--- src/rtl/sprite_eval.sv ---
// sprite_eval: per-scanline sprite evaluation. Walks primary OAM, copies up
// to NUM_SLOTS in-range sprites into secondary slots, flags overflow/sprite 0.
module sprite_eval #(
  parameter int NUM_SPRITES = 64,
  parameter int NUM_SLOTS   = 8
) (
  input  logic                   clk,
  input  logic                   rst,
  input  logic                   start,
  input  logic [8:0]             target_row,
  input  logic [7:0]             ppu_ctrl_1,
  output logic [7:0]             oam_addr,
  input  logic [7:0]             oam_data,
  output logic                   busy,
  output logic                   done,
  output logic [8*NUM_SLOTS-1:0] slot_row,
  output logic [8*NUM_SLOTS-1:0] slot_col,
  output logic [8*NUM_SLOTS-1:0] slot_table_num,
  output logic [8*NUM_SLOTS-1:0] slot_attr,
  output logic [NUM_SLOTS-1:0]   slot_valid,
  output logic                   sprite_overflow,
  output logic                   sprite0_present
);

  typedef enum logic [2:0] {S_IDLE, S_CLEAR, S_REQ_Y, S_CHK_Y, S_REQ_B, S_CAP_B, S_DONE} state_t;

  state_t state;
  logic [8:0] row_q;
  logic       tall_q;
  logic [6:0] n;     // OAM sprite index
  logic [3:0] c;     // slots filled so far (0..NUM_SLOTS)
  logic [1:0] k;     // byte within the sprite being copied
  logic [NUM_SLOTS-1:0][7:0] row_s, col_s, tbl_s, attr_s;

  logic [10:0] d;
  logic        hit;
  logic        last;

  assign slot_row       = row_s;
  assign slot_col       = col_s;
  assign slot_table_num = tbl_s;
  assign slot_attr      = attr_s;

  // Y range test: widened subtraction so sprites below the line never wrap into range.
  always_comb begin
    d    = {2'b0, row_q} - {3'b0, oam_data};
    hit  = !d[10] && (d < (tall_q ? 11'd16 : 11'd8));
    last = (n == 7'(NUM_SPRITES - 1));
  end

  // Evaluation FSM; every output is registered here.
  always_ff @(posedge clk or posedge rst) begin
    if (rst) begin
      state           <= S_IDLE;
      oam_addr        <= 8'd0;
      busy            <= 1'b0;
      done            <= 1'b0;
      row_q           <= 9'd0;
      tall_q          <= 1'b0;
      n               <= 7'd0;
      c               <= 4'd0;
      k               <= 2'd0;
      row_s           <= '1;
      col_s           <= '1;
      tbl_s           <= '1;
      attr_s          <= '1;
      slot_valid      <= '0;
      sprite_overflow <= 1'b0;
      sprite0_present <= 1'b0;
    end else begin
      done <= 1'b0;
      case (state)
        S_IDLE: begin
          if (start) begin
            row_q  <= target_row;
            tall_q <= ppu_ctrl_1[5];
            busy   <= 1'b1;
            state  <= S_CLEAR;
          end
        end
        S_CLEAR: begin
          row_s           <= '1;
          col_s           <= '1;
          tbl_s           <= '1;
          attr_s          <= '1;
          slot_valid      <= '0;
          sprite_overflow <= 1'b0;
          sprite0_present <= 1'b0;
          n               <= 7'd0;
          c               <= 4'd0;
          state           <= S_REQ_Y;
        end
        S_REQ_Y: begin
          oam_addr <= {n[5:0], 2'b00};
          state    <= S_CHK_Y;
        end
        S_CHK_Y: begin
          if (hit) begin
            if (c == 4'(NUM_SLOTS)) begin
              // ninth hit: flag it and stop scanning
              sprite_overflow <= 1'b1;
              busy            <= 1'b0;
              done            <= 1'b1;
              state           <= S_DONE;
            end else begin
              row_s[c[2:0]] <= oam_data;
              if (n == 7'd0) sprite0_present <= 1'b1;
              k     <= 2'd1;
              state <= S_REQ_B;
            end
          end else begin
            n <= n + 7'd1;
            if (last) begin
              busy  <= 1'b0;
              done  <= 1'b1;
              state <= S_DONE;
            end else begin
              state <= S_REQ_Y;
            end
          end
        end
        S_REQ_B: begin
          oam_addr <= {n[5:0], k};
          state    <= S_CAP_B;
        end
        S_CAP_B: begin
          case (k)
            2'd1:    tbl_s[c[2:0]]  <= oam_data;
            2'd2:    attr_s[c[2:0]] <= oam_data;
            default: col_s[c[2:0]]  <= oam_data;
          endcase
          if (k != 2'd3) begin
            k     <= k + 2'd1;
            state <= S_REQ_B;
          end else begin
            slot_valid[c[2:0]] <= 1'b1;
            c <= c + 4'd1;
            n <= n + 7'd1;
            if (last) begin
              busy  <= 1'b0;
              done  <= 1'b1;
              state <= S_DONE;
            end else begin
              state <= S_REQ_Y;
            end
          end
        end
        S_DONE: begin
          state <= S_IDLE;
        end
        default: state <= S_IDLE;
      endcase
    end
  end

endmodule

--- config.mk ---
export PLATFORM = ihp-sg13g2
export DESIGN_NAME = sprite_eval
export DESIGN_NICKNAME = d
export VERILOG_FILES = /design/src/rtl/sprite_eval.sv
export SDC_FILE = /design/constraint.sdc
export NUM_CORES = 1
export LEC_CHECK = 0
export ABC_AREA = 1
export BUFFER_PORTS_ARGS = -buffer_cell sg13g2_buf_2
export CORE_UTILIZATION = 55
export CTS_BUF_LIST = sg13g2_buf_4
export DETAILED_ROUTE_END_ITERATION = 12
export PLACE_DENSITY = 0.83
export SKIP_LAST_GASP = 1
export SLEW_MARGIN = 20
export SYNTH_ARGS = -nofsm -noshare
export SYNTH_HDL_FRONTEND = slang
export SYNTH_SLANG_ARGS = --single-unit
--- constraint.sdc ---
create_clock -name clk -period 8.54 [get_ports clk]
set_clock_uncertainty 0.1 [all_clocks]
set_input_delay 0.854 -clock clk [delete_from_list [all_inputs] [get_ports clk]]
set_output_delay 0.854 -clock clk [all_outputs]
set_load 0.03 [all_outputs]
======== Word level (Yosys, flattened, before mapping) ========
Index checks and enable logic that the tools add are counted.
storage, ports and cells
  register bits after elaboration ......... 302
  bits of input ports ..................... 28
  output and inout port bits .............. 276
  word-level logic and storage cells ...... 151
cells by class
  $add $sub $neg .......................... 4
  $lt $le $gt $ge ......................... 3
  equality and inequality tests ........... 22
  mux-type cells .......................... 54
  bitwise operators ....................... 1
  reductions and logical operators ........ 23
operators with widths
  cell                                                 count
  one-hot mux 64 bit (2 select lines)                  4
  2-to-1 mux 64 bit                                    5
  bitwise mux 64 bit                                   4
  one-hot mux 8 bit (2 select lines)                   2
  demux 8 bit (select 3 bit)                           1
  != test 2 bit, second input constant                 12
  one-hot mux 7 bit (3 select lines)                   1
  one-hot mux 3 bit (6 select lines)                   1
  2-to-1 mux 8 bit                                     2
  2-to-1 mux 1 bit                                     15
  2-to-1 mux 7 bit                                     2
  2-to-1 mux 3 bit                                     4
  AND reduction 4 bit                                  3
  less-than comparator 11 x 5 -> 1 bit                 1
  AND reduction 2 bit                                  5
  subtractor 9 x 8 -> 10 bit                           1
  AND reduction 3 bit                                  3
  2-to-1 mux 2 bit                                     4
  OR 8 bit                                             1
  one-hot mux 4 bit (2 select lines)                   1
  nonzero test 2 bit                                   4
  adder 7 x 1 -> 7 bit, second input constant          1
  equality test 7 x 6 -> 1 bit, second input constant  1
  zero test 7 bit                                      1
  22 further kinds                                     28

======== Longest topological paths before layout ========
Gate-level depths: netlist of the first run.
  depth in word-level cells ............... 8
  gate-level depth with buffers ........... 17
  depth with buffers taken out ............ 15

======== Worst setup path before layout of the first run ========
Ideal clock, no wire load.
  path type ............................... input to register
  start ................................... input port oam_data[2]
  end ..................................... register row_s, in the netlist slot_row[0]
  data arrival time ....................... 2016 ps
  data required time ...................... 8322 ps
  slack ................................... 6306 ps
  stages .................................. 14
  cell sequence ........................... buf_8 -> nand2b_1 -> nand3_1 -> nand3_1 -> nand3_1 -> o21ai_1 -> nor2b_2 -> nand3_1 -> nand2_2 -> buf_8 -> nand3_1 -> buf_4 -> nand2_2 -> nand2_2
on the way
  word-level cells in the longest chain between the ends .. 5
  elaborated cells on any way between the ends .. 6
  classes of those cells .................. add/sub: 1; order compare: 1; eq/ne: 1; reduce/logical: 3
RTL lines
  what                                                                            RTL line  text
  start: declaration                                                              13        input logic [7:0] oam_data,
  subtractor 9 x 8 -> 10 bit *                                                    46        d = {2'b0, row_q} - {3'b0, oam_data};
  less-than comparator 11 x 5 -> 1 bit / zero test 1 bit (equally long branches)  47        hit = !d[10] && (d < (tall_q ? 11'd16 : 11'd8));
  logical AND 1 bit *                                                             47
  != test 2 bit (no source line) *                                                n/a
  AND reduction 3 bit (no source line) *                                          n/a
  end signal: indexed assignment                                                  106       row_s[c[2:0]] <= oam_data;
  end: declaration                                                                33        logic [NUM_SLOTS-1:0][7:0] row_s, col_s, tbl_s, attr_s;
Mark *: on every way between the ends. The rest lies on a longest branch, timed or not.
A chain may end at the register's enable or synchronous reset.

======== Worst setup path after layout of the first run ========
  start ................................... input port oam_data[3]
  end ..................................... register row_s, in the netlist slot_row[55]
The elaborated chain is that of the path after synthesis.

==> results.sh, run 1 <==
export IMPL_layoutNonFillerInstCount=2129
export IMPL_cpPeakStageDelay_ns=0.46
export IMPL_detail_route_first_pass_iterations=4
export IMPL_timing_slew_headroom_pct=69.5
export IMPL_holdBufCountCts=0
export IMPL_max_cap_viol_count=0
export IMPL_final_core_util_pct=64.3
export IMPL_vdd_drop_max_mv=3.83
export IMPL_max_freq_ghz=0.328
export IMPL_slew_violations=0
export IMPL_reg2reg_from="row_q[1]"
export IMPL_placement_cell_area_um2=29000
export IMPL_clk_latency_ns=0.41
export IMPL_grt_ovfl_total=0
export IMPL_clock_tree_htree_level_count=3
export IMPL_routed_via_count=12700
export IMPL_wl_metal3_um=28200
export IMPL_detail_route_iter0_violations=797
export IMPL_syn_to_final_growth_pct=15.3
export IMPL_tritoncts_num_buffers=59
export IMPL_clockRootBuffer="sg13g2_buf_4"
export IMPL_num_io_pins=304
export IMPL_finalWorstSetupSlack_ns=5.49
export IMPL_ctsResizeCount=0
export IMPL_final_tns_setup_ns=0
export IMPL_synth_cell_area_um2=26100
export IMPL_synth_nets=1693
export IMPL_metal4_wirelength_um=2510
export IMPL_holdCritPathClass="flip-flop to flip-flop"
export IMPL_tritoncts="done"
export IMPL_num_tap_cells=0
export IMPL_holdPathStages=2
export IMPL_worst_ep_required_time_ns=8.74
export IMPL_most_common_cell_after_layout_fill_and_taps_aside="sg13g2_inv_1"
export IMPL_floorplan_die_width_um=253
export IMPL_postSynthCellCount=1665
export IMPL_power_leakage_nw=1210
export IMPL_dp_slack_ns=5.14
export IMPL_ctsLongestPathBuffers=3
export IMPL_ys_warnings_count=1
export IMPL_floorplan_initialDensity_pct=55.7
export IMPL_arrival_time_of_data_at_the_critical_path_endpoint_ns=3.25
export IMPL_first_global_vias=12700
export IMPL_dr_max_layer_used="Metal5"
export IMPL_power_density_cell_area_nw_per_um2=149
export IMPL_die_area_um2=64000
export IMPL_worst_hold_startpoint="slot_row[10]"
export IMPL_grt_start_max_net_pins=9
export IMPL_criticalPathCategory="input pin to flip-flop"
export IMPL_nNetsFinal=2117
export IMPL_timing_critical_path_slowest_stage_cell="sg13g2_nand3_1"
export IMPL_syn_avg_cell_area_um2=15.7
export IMPL_clock_period_minus_final_worst_setup_slack_ns=3.05
export IMPL_design_area_um2=30100
export IMPL_die_h_um=253
export IMPL_hold_path_endpoint="slot_row[10]"
export IMPL_routed_wirelength_um=60800
export IMPL_placementRows=57
export IMPL_post_dp_hpwl_um=47800
export IMPL_critical_path_top_delay_family="simple AND/OR/NAND/NOR gates"
export IMPL_critical_path_max_fanout=8
export IMPL_timing_hold_violations_final=0
export IMPL_cts_setup_buffers=0
export IMPL_synth_cell_type_count=25
export IMPL_rrSetupSlack_ns=6.00
export IMPL_worstRegToRegCells=17
export IMPL_number_of_routed_nets_with_antenna_violations=0
export IMPL_status="complete, no violations"
export IMPL_tightest_slew_ns=0.764
export IMPL_antenna_diode_count=0
export IMPL_critPathLaunchType="input pin"
export IMPL_setup_repair_after_global_routing_missed_its_margin="no"
export IMPL_yosysSeqAreaShare_pct=56.7
export IMPL_port_buffer_count=296
export IMPL_place_congestion=0.595
export IMPL_path_cells="buf_2, buf_1, nand2b_1, nand3_1, nand2b_1, nand3_1, nor2b_2, nand3_1, nand2_2, buf_1, buf_1, buf_1, nand3_1, nand2_2, nand2_2"
export IMPL_ys_ff_latch=302
export IMPL_grt_usage_pct=12.2
export IMPL_cts_sink_count=302
export IMPL_place_inst=2028
export IMPL_grt_pass1_wl_um=91600
export IMPL_drive_gt1_share_pct=24.1
export IMPL_number_of_max_fanout_violations_in_the_final_report=0
export IMPL_timing_critical_path_buf_inv=5
export IMPL_most_common_layout_cells="sg13g2_inv_1, sg13g2_dfrbpq_1, sg13g2_buf_2"
export IMPL_finalSetupViolations=0
export IMPL_routedWlPerCell_um=28.6
export IMPL_placeableCoreArea_um2=46800
export IMPL_cts_reportedPaths_clkPinSlew_ns=0.05
export IMPL_rr_endpoint="slot_row[55]"
export IMPL_crit_path_end_kind="flip-flop"
export IMPL_post_route_drc_count=0
export IMPL_period_share_pct=35.7
export IMPL_vias_per_cell=5.95
export IMPL_wl_metal2_um=30100
export IMPL_grt_antenna_before_repair=0
==> cells in the mapped netlist, drive strengths merged <==
master | n | share of area, %
nand2 | 327 | 11
dfrbpq | 302 | 57
inv | 301 | 6.3
a21oi | 223 | 7.7
o21ai | 162 | 5.6
buf | 116 | 4.5
nor2 | 106 | 3.0
nand4 | 68 | 2.8
nand3 | 21 | 0.73
nand2b | 15 | 0.52
nor3 | 8 | 0.28
mux2 | 5 | 0.35
nor2b | 5 | 0.19
a21o | 2 | 0.097
a22oi | 2 | 0.083
xnor2 | 2 | 0.11
==> layer usage <==
| layer | track usage (%) | vias to the layer above |
|---|---|---|
| Metal3 | 20.0 | 410 |
| Metal5 | 0 | - |
| Metal1 | - | 6394 |
| Metal4 | 0.527 | 8 |
| Metal2 | 29.0 | 5846 |
==> area by class of cell <==
| class | count | area, µm² |
|---|---|---|
| Timing Repair Buffer | 479 | 4010 |
| Multi-Input combinational cell | 946 | 8500 |
| Clock buffer | 65 | 943 |
| Sequential cell | 302 | 14800 |
| Inverter | 301 | 1650 |
| Clock inverter | 36 | 218 |
| Fill cell | 2313 | 16700 |
==> report_power, final <==
part,switching [mW],internal (mW)
Combinational,0.988,0.422
Clock,0.347,0.294
Sequential,0.0896,2.36
Total,1.42,3.07
==> metrics by stage <==
step | hold slack, ns | total power, mW
2_1_floorplan | 0.170 | 3.47
3_5_place_dp | 0.181 | 3.87
5_1_grt | 0.207 | 4.70
4_1_cts | 0.195 | 4.49
6_report | 0.192 | 4.50
3_3_place_gp | 0.171 | 3.82
==> worst max path at each step <==
stage / from / endpoint / slack [ns] / cells past startpoint
floorplan: rst / busy / 2.29 / 1
global placement: oam_data[3] / slot_row[54] / 5.23 / 14
detailed placement: oam_data[3] / slot_row[24] / 5.14 / 15
CTS: oam_data[3] / slot_row[24] / 5.58 / 15
global route: oam_data[3] / slot_row[41] / 5.34 / 14
finish: oam_data[3] / slot_row[55] / 5.49 / 15
==> registers in the layout, summed over array words and instances, names as in the netlist <==
signal / flops
busy: 1
c: 4
done: 1
k: 2
n: 7
oam_addr: 8
row_q: 9
slot_attr: 64
slot_col: 64
slot_row: 64
slot_table_num: 64
slot_valid: 8
sprite0_present: 1
sprite_overflow: 1
state: 3
tall_q: 1
==> cells by family after synthesis <==
kind of cell / Yosys count / share of synthesized area (%)
multiplexers: 5 / 0.347
buffers and inverters: 417 / 10.8
AO/OA/AOI/OAI: 389 / 13.6
flip-flops: 302 / 56.7
AND/OR/NAND/NOR: 550 / 18.5
XOR/XNOR: 2 / 0.111
==> worst register-to-register path, stage delays in order, from the launching register on <==
cell	delay [ns]
sg13g2_dfrbpq_1	0.19
sg13g2_inv_1	0.06
sg13g2_nand2_2	0.05
sg13g2_nand2_2	0.03
sg13g2_nand3_1	0.09
sg13g2_nand3_1	0.10
sg13g2_nand3_1	0.12
sg13g2_nand2b_1	0.06
sg13g2_nand3_1	0.10
sg13g2_nor2b_2	0.09
sg13g2_nand3_1	0.20
sg13g2_nand2_2	0.09
sg13g2_buf_1	0.16
sg13g2_buf_1	0.18
sg13g2_buf_1	0.20
sg13g2_nand3_1	0.46
sg13g2_nand2_2	0.10
sg13g2_nand2_2	0.06
(Power assumes the default switching activity.)
==> run 2, diff against run 1 <==
==> constraint.sdc (replaced) <==
create_clock -name clk -period 3 [get_ports clk]
set_clock_uncertainty 0.1 [all_clocks]
set_input_delay 0.3 -clock clk [delete_from_list [all_inputs] [get_ports clk]]
set_output_delay 0.3 -clock clk [all_outputs]
set_load 0.03 [all_outputs]
==> run 2 against run 1 <==
  * Cell count is 0.70% higher
  * Global-route usage is 0.073 points higher
  * Clock power grew to 2.9 times the previous value
  * Worst hold slack worse by 0.10 ns
  * Utilization is 0.46 points higher
  * Flip-flop and latch count stayed put
  * Sequential power grew to 2.8 times the previous value
  * Total power grew to 2.9 times the previous value
  * Sequential share of layout area is 0.35 points lower
  * Setup slack worse by 4.8 ns
  * Highest routed layer unchanged
==> results.sh, run 2 (synthesis gave the netlist of run 1 again) <==
export IMPL_worst_hold_startpoint="start"
export IMPL_antenna_diode_count=0
export IMPL_fill_cells=2311
export IMPL_clock_tree_htree_level_count=3
export IMPL_grt_antenna_before_repair=0
export IMPL_criticalPathCategory="flip-flop to flip-flop"
export IMPL_dp_slack_ns=0.477
export IMPL_pwr_share_clk_pct=14.3
export IMPL_post_route_drc_count=0
export IMPL_setup_repair_after_global_routing_missed_its_margin="no"
export IMPL_nNetsFinal=2135
export IMPL_vdd_drop_max_mv=19.6
export IMPL_clockRootBuffer="sg13g2_buf_4"
export IMPL_tritoncts_num_buffers=60
export IMPL_syn_to_final_growth_pct=16.1
export IMPL_grt_start_max_net_pins=9
export IMPL_hold_worst_slack_ns=0.0919
export IMPL_routed_wirelength_um=60900
export IMPL_drive_gt1_share_pct=24.2
export IMPL_p_switching_mw=4.06
export IMPL_die_area_um2=64000
export IMPL_placeableCoreArea_um2=46800
export IMPL_power_share_switching_pct=31.7
export IMPL_holdPathStages=3
export IMPL_cts_sink_count=302
export IMPL_reg2reg_from="state[0]"
export IMPL_routedWlPerCell_um=28.4
export IMPL_port_buffer_count=296
export IMPL_seqPwrFrac_pct=54.3
export IMPL_num_tap_cells=0
export IMPL_power_frac_comb_pct=31.4
export IMPL_rr_endpoint="slot_attr[41]"
export IMPL_arrival_time_of_data_at_the_critical_path_endpoint_ns=2.53
export IMPL_routed_via_count=12700
export IMPL_place_congestion=0.593
export IMPL_final_tns_setup_ns=0
export IMPL_num_io_pins=304
export IMPL_grt_usage_pct=12.2
export IMPL_detail_route_first_pass_iterations=5
export IMPL_tritoncts="done"
export IMPL_die_h_um=253
export IMPL_power_leakage_nw=1200
export IMPL_rrSetupSlack_ns=0.64
export IMPL_clk_latency_ns=0.41
export IMPL_floorplan_initialDensity_pct=55.7
export IMPL_grt_pass1_wl_um=91900
export IMPL_most_common_cell_after_layout_fill_and_taps_aside="sg13g2_inv_1"
export IMPL_worst_ep_required_time_ns=3.17
export IMPL_hold_path_endpoint="state[0]"
export IMPL_internal_power_mw=8.76
export IMPL_number_of_routed_nets_with_antenna_violations=0
export IMPL_timing_hold_violations_final=0
export IMPL_floorplan_die_width_um=253
export IMPL_vias_per_cell=5.92
export IMPL_most_common_layout_cells="sg13g2_inv_1, sg13g2_dfrbpq_1, sg13g2_buf_2"
export IMPL_timing_slew_headroom_pct=76.3
export IMPL_period_share_pct=78.6
export IMPL_cts_reportedPaths_clkPinSlew_ns=0.05
export IMPL_critPathLaunchType="flip-flop"
export IMPL_ctsLongestPathBuffers=3
export IMPL_post_dp_hpwl_um=48300
export IMPL_status="complete, no violations"
export IMPL_detail_route_iter0_violations=868
export IMPL_place_inst=2035
export IMPL_max_cap_viol_count=0
export IMPL_crit_path_end_kind="flip-flop"
export IMPL_tightest_slew_ns=0.594
export IMPL_worstRegToRegCells=13
export IMPL_critical_path_max_fanout=8
export IMPL_holdCritPathClass="input pin to flip-flop"
export IMPL_placementRows=57
export IMPL_finalWorstSetupSlack_ns=0.641
export IMPL_first_global_vias=12700
export IMPL_grt_ovfl_total=0
export IMPL_power_density_cell_area_nw_per_um2=423
export IMPL_clock_period_minus_final_worst_setup_slack_ns=2.36
export IMPL_layoutNonFillerInstCount=2144
export IMPL_slew_violations=0
export IMPL_finalSetupViolations=0
export IMPL_number_of_max_fanout_violations_in_the_final_report=0
export IMPL_max_freq_ghz=0.424
run 2: changes by cell type in the layout (fill, tap and decap cells not counted):
| cell | before | now |
|---|---|---|
| sg13g2_dlygate4sd3_1 | 0 | 10 |
| sg13g2_inv_4 | 2 | 3 |
| sg13g2_buf_1 | 183 | 189 |
| sg13g2_inv_1 | 324 | 318 |
| sg13g2_buf_2 | 296 | 297 |
| sg13g2_inv_2 | 11 | 14 |
run 2: worst max path at each step:
| stage | from | to | slack (ns) |
|---|---|---|---|
| 2_1_floorplan | rst | busy | 1.08 |
| 3_3_place_gp | oam_data[2] | slot_row[43] | 0.54 |
| 3_5_place_dp | oam_data[2] | slot_row[41] | 0.48 |
| 4_1_cts | state[0] | slot_attr[41] | 0.67 |
| 5_1_grt | state[0] | slot_col[43] | 0.40 |
| 6_report | state[0] | slot_attr[41] | 0.64 |
run 2: power groups by stage:
stage,combinational (mW),clock (mW),sequential (mW)
2_1_floorplan,2.81,0,7.00
3_3_place_gp,3.86,0,7.02
3_5_place_dp,3.98,0,7.04
4_1_cts,4.00,1.82,6.96
5_1_grt,4.40,1.99,7.01
6_report,4.03,1.83,6.96
run 2: worst max-delay path, cell delays in order (launching register included):
cell             delay, ns
sg13g2_dfrbpq_1       0.20
sg13g2_inv_1          0.05
sg13g2_nor2_1         0.14
sg13g2_inv_1          0.12
sg13g2_nor2_1         0.34
sg13g2_inv_2          0.20
sg13g2_buf_1          0.17
sg13g2_buf_1          0.16
sg13g2_buf_1          0.15
sg13g2_buf_1          0.13
sg13g2_buf_1          0.12
sg13g2_a21oi_1        0.19
sg13g2_nand2_1        0.10
sg13g2_o21ai_1        0.06
run 2: cell type report:
class	count	area, µm²	share of cell area, %
Clock buffer	65	943	3.11
Clock inverter	34	212	0.700
Inverter	301	1650	5.45
Multi-Input combinational cell	946	8500	28.0
Sequential cell	302	14800	48.8
Timing Repair Buffer	496	4230	13.9
run 2: per-layer routing:
metal | routed length (µm) | track usage (%) | share of wire, % | vias to the layer above
Metal5 | 60 | 0 | 0.099 | -
Metal2 | 30400 | 29.7 | 50 | 5875
Metal3 | 28000 | 20.0 | 46 | 384
Metal4 | 2460 | 0.223 | 4.0 | 6
Metal1 | - | - | - | 6436
run 2: timing repair:
item                                   CTS  global route
endpoints found under the hold margin    8             2
hold buffers                             8             2
resized for setup                        0             0
setup buffers                            0             0
run 2: per-stage QoR:
stage                     util [%]  total power [mW]  area [µm²]
after global placement        61.9              10.9       29000
after global routing          64.7              13.4       30300
after detailed placement      61.9              11.0       29000
final                         64.7              12.8       30300
after floorplan                  -              9.81       26100
after CTS                     64.7              12.8       30300
==> run 3, diff against run 2 <==
--- a/config.mk
+++ b/config.mk
@@ -7,10 +7,10 @@
 export LEC_CHECK = 0
 export ABC_AREA = 1
 export BUFFER_PORTS_ARGS = -buffer_cell sg13g2_buf_2
-export CORE_UTILIZATION = 55
+export CORE_UTILIZATION = 51
 export CTS_BUF_LIST = sg13g2_buf_4
 export DETAILED_ROUTE_END_ITERATION = 12
-export PLACE_DENSITY = 0.83
+export PLACE_DENSITY = 0.81
 export SKIP_LAST_GASP = 1
 export SLEW_MARGIN = 20
 export SYNTH_ARGS = -nofsm -noshare
==> constraint.sdc (replaced) <==
create_clock -name clk -period 2.1 [get_ports clk]
set_clock_uncertainty 0.1 [all_clocks]
set_input_delay 0.21 -clock clk [delete_from_list [all_inputs] [get_ports clk]]
set_output_delay 0.21 -clock clk [all_outputs]
set_load 0.03 [all_outputs]
==> run 3 against run 2 <==
  * Total power rose by 45%
  * Fmax is 19% higher
  * Flip-flop and latch count is the same
  * Setup slack got worse by 0.52 ns
  * Critical path type unchanged
  * Critical endpoint is now slot_row[5]
==> results.sh, run 3 (synthesis gave the netlist of run 1 again) <==
export IMPL_most_common_cell_after_layout_fill_and_taps_aside="sg13g2_inv_1"
export IMPL_tightest_slew_ns=0.488
export IMPL_grt_start_max_net_pins=9
export IMPL_wl_metal2_um=30900
export IMPL_clock_tree_htree_level_count=3
export IMPL_detail_route_iter0_violations=847
export IMPL_tritoncts_num_buffers=60
export IMPL_worst_ep_required_time_ns=2.29
export IMPL_worstRegToRegCells=16
export IMPL_status="complete, no violations"
export IMPL_crit_path_end_kind="flip-flop"
export IMPL_ctsLongestPathBuffers=3
export IMPL_num_io_pins=304
export IMPL_final_tns_setup_ns=0
export IMPL_tritoncts="done"
export IMPL_reg2reg_from="row_q[1]"
export IMPL_critPathLaunchType="flip-flop"
export IMPL_antenna_diode_count=0
export IMPL_drive_gt1_share_pct=24.7
export IMPL_timing_slew_headroom_pct=80.5
export IMPL_arrival_time_of_data_at_the_critical_path_endpoint_ns=2.17
export IMPL_grt_usage_pct=11.7
export IMPL_vdd_drop_max_mv=13.4
export IMPL_clockRootBuffer="sg13g2_buf_4"
export IMPL_fill_cells=2555
export IMPL_number_of_routed_nets_with_antenna_violations=0
export IMPL_power_leakage_nw=1400
export IMPL_die_h_um=261
export IMPL_path_cells="inv_1, nand2_2, nand2_2, nand3_1, nand3_1, nand3_1, nand2b_1, nand3_1, nor2b_2, nand3_1, nand2_2, buf_8, buf_1, buf_1, nand4_1, nand2_2"
export IMPL_timing_hold_violations_final=0
export IMPL_holdPathStages=3
export IMPL_detail_route_first_pass_iterations=5
export IMPL_max_freq_ghz=0.506
export IMPL_timing_critical_path_slowest_stage_cell="sg13g2_dfrbpq_1"
export IMPL_grt_ovfl_total=0
export IMPL_place_congestion=0.613
export IMPL_first_global_vias=12800
export IMPL_rr_endpoint="slot_row[5]"
export IMPL_clock_period_minus_final_worst_setup_slack_ns=1.97
export IMPL_cts_sink_count=302
export IMPL_port_buffer_count=296
export IMPL_syn_to_final_growth_pct=17.6
export IMPL_grt_pass1_wl_um=93700
export IMPL_post_dp_hpwl_um=49500
export IMPL_post_route_drc_count=0
export IMPL_most_common_layout_cells="sg13g2_inv_1, sg13g2_buf_2, sg13g2_dfrbpq_1"
export IMPL_finalSetupViolations=0
export IMPL_finalWorstSetupSlack_ns=0.125
export IMPL_cts_reportedPaths_clkPinSlew_ns=0.05
export IMPL_clk_latency_ns=0.41
export IMPL_num_tap_cells=0
export IMPL_cpPeakStageDelay_ns=0.18
export IMPL_die_area_um2=68300
export IMPL_grt_antenna_before_repair=0
export IMPL_slew_violations=0
export IMPL_holdCritPathClass="input pin to flip-flop"
export IMPL_nNetsFinal=2172
export IMPL_period_share_pct=94.0
export IMPL_critical_path_max_fanout=7
export IMPL_metal4_wirelength_um=2400
export IMPL_number_of_max_fanout_violations_in_the_final_report=0
export IMPL_routedWlPerCell_um=28.6
export IMPL_floorplan_initialDensity_pct=51.9
export IMPL_dr_max_layer_used="Metal5"
export IMPL_wl_metal3_um=29000
export IMPL_placeableCoreArea_um2=50300
export IMPL_power_density_cell_area_nw_per_um2=605
export IMPL_rrSetupSlack_ns=0.13
export IMPL_floorplan_die_width_um=261
export IMPL_criticalPathCategory="flip-flop to flip-flop"
export IMPL_dp_slack_ns=-0.0618
export IMPL_hold_path_endpoint="state[0]"
export IMPL_setup_repair_after_global_routing_missed_its_margin="yes"
export IMPL_placementRows=59
export IMPL_critical_path_top_cell_by_count="sg13g2_nand3_1"
export IMPL_final_core_util_pct=61.0
export IMPL_routed_via_count=13000
export IMPL_max_cap_viol_count=0
export IMPL_vias_per_cell=5.95
export IMPL_worst_hold_startpoint="start"
export IMPL_routed_wirelength_um=62400
run 3: cell types whose count changed in the layout (fill, tap and decap cells not counted):
cell / previous run / this run
sg13g2_buf_1: 189 / 203
sg13g2_buf_2: 297 / 312
sg13g2_buf_4: 65 / 72
sg13g2_buf_8: 0 / 1
sg13g2_inv_1: 318 / 322
sg13g2_inv_2: 14 / 8
sg13g2_inv_4: 3 / 6
run 3: where the power goes:
part	switching [mW]	internal (mW)	total, mW
Sequential	0.373	9.58	9.95
Combinational	4.11	1.85	5.96
Clock	1.45	1.20	2.65
run 3: cell type report:
type                    count  area, µm²  area share [%]
clock buffers              65        943            3.07
clock inverters            35        223           0.727
inverters                 301       1650            5.38
multi-input cells         946       8500            27.7
flip-flops and latches    302      14800            48.2
repair buffers            533       4590            15.0
run 3: worst max path at each step:
| stage | startpoint | end | slack (ns) |
|---|---|---|---|
| 3_3_place_gp | oam_data[3] | slot_row[37] | 0.14 |
| 2_1_floorplan | rst | busy | 0.27 |
| 3_5_place_dp | oam_data[3] | slot_row[15] | -0.06 |
| 5_1_grt | row_q[1] | slot_row[25] | -0.03 |
| 4_1_cts | row_q[1] | slot_row[27] | 0.08 |
| 6_report | row_q[1] | slot_row[5] | 0.13 |
run 3: critical path, delay by kind of cell (launching register included):
family | cells | cell delay (ns)
buffers and inverters | 4 | 0.42
and+or+nand+nor | 12 | 1.16
DFF | 1 | 0.18
run 3: per-layer routing:
layer / GRT usage [%] / vias to the layer above
Metal5: 0.0605 / -
Metal1: - / 6507
Metal4: 0.303 / 8
Metal3: 19.3 / 399
Metal2: 28.1 / 6076
run 3: metrics by stage:
stage	total power, mW	std cells	hold slack (ns)	area [µm²]
after floorplan	14.0	1665	0.170	26100
after global placement	15.7	2066	0.173	29300
after detailed placement	15.9	2068	0.176	29300
after CTS	18.5	2178	0.0179	30600
after global routing	19.4	2182	0.00570	30700
final	18.6	2182	0.0308	30700
run 3: what timing repair did:
| item | CTS | global route |
|---|---|---|
| resized for setup | 0 | 9 |
| setup buffers | 0 | 4 |
| hold buffers | 10 | 0 |
| endpoints found under the hold margin | 10 | 0 |
| endpoints found under the setup margin | 0 | 43 |
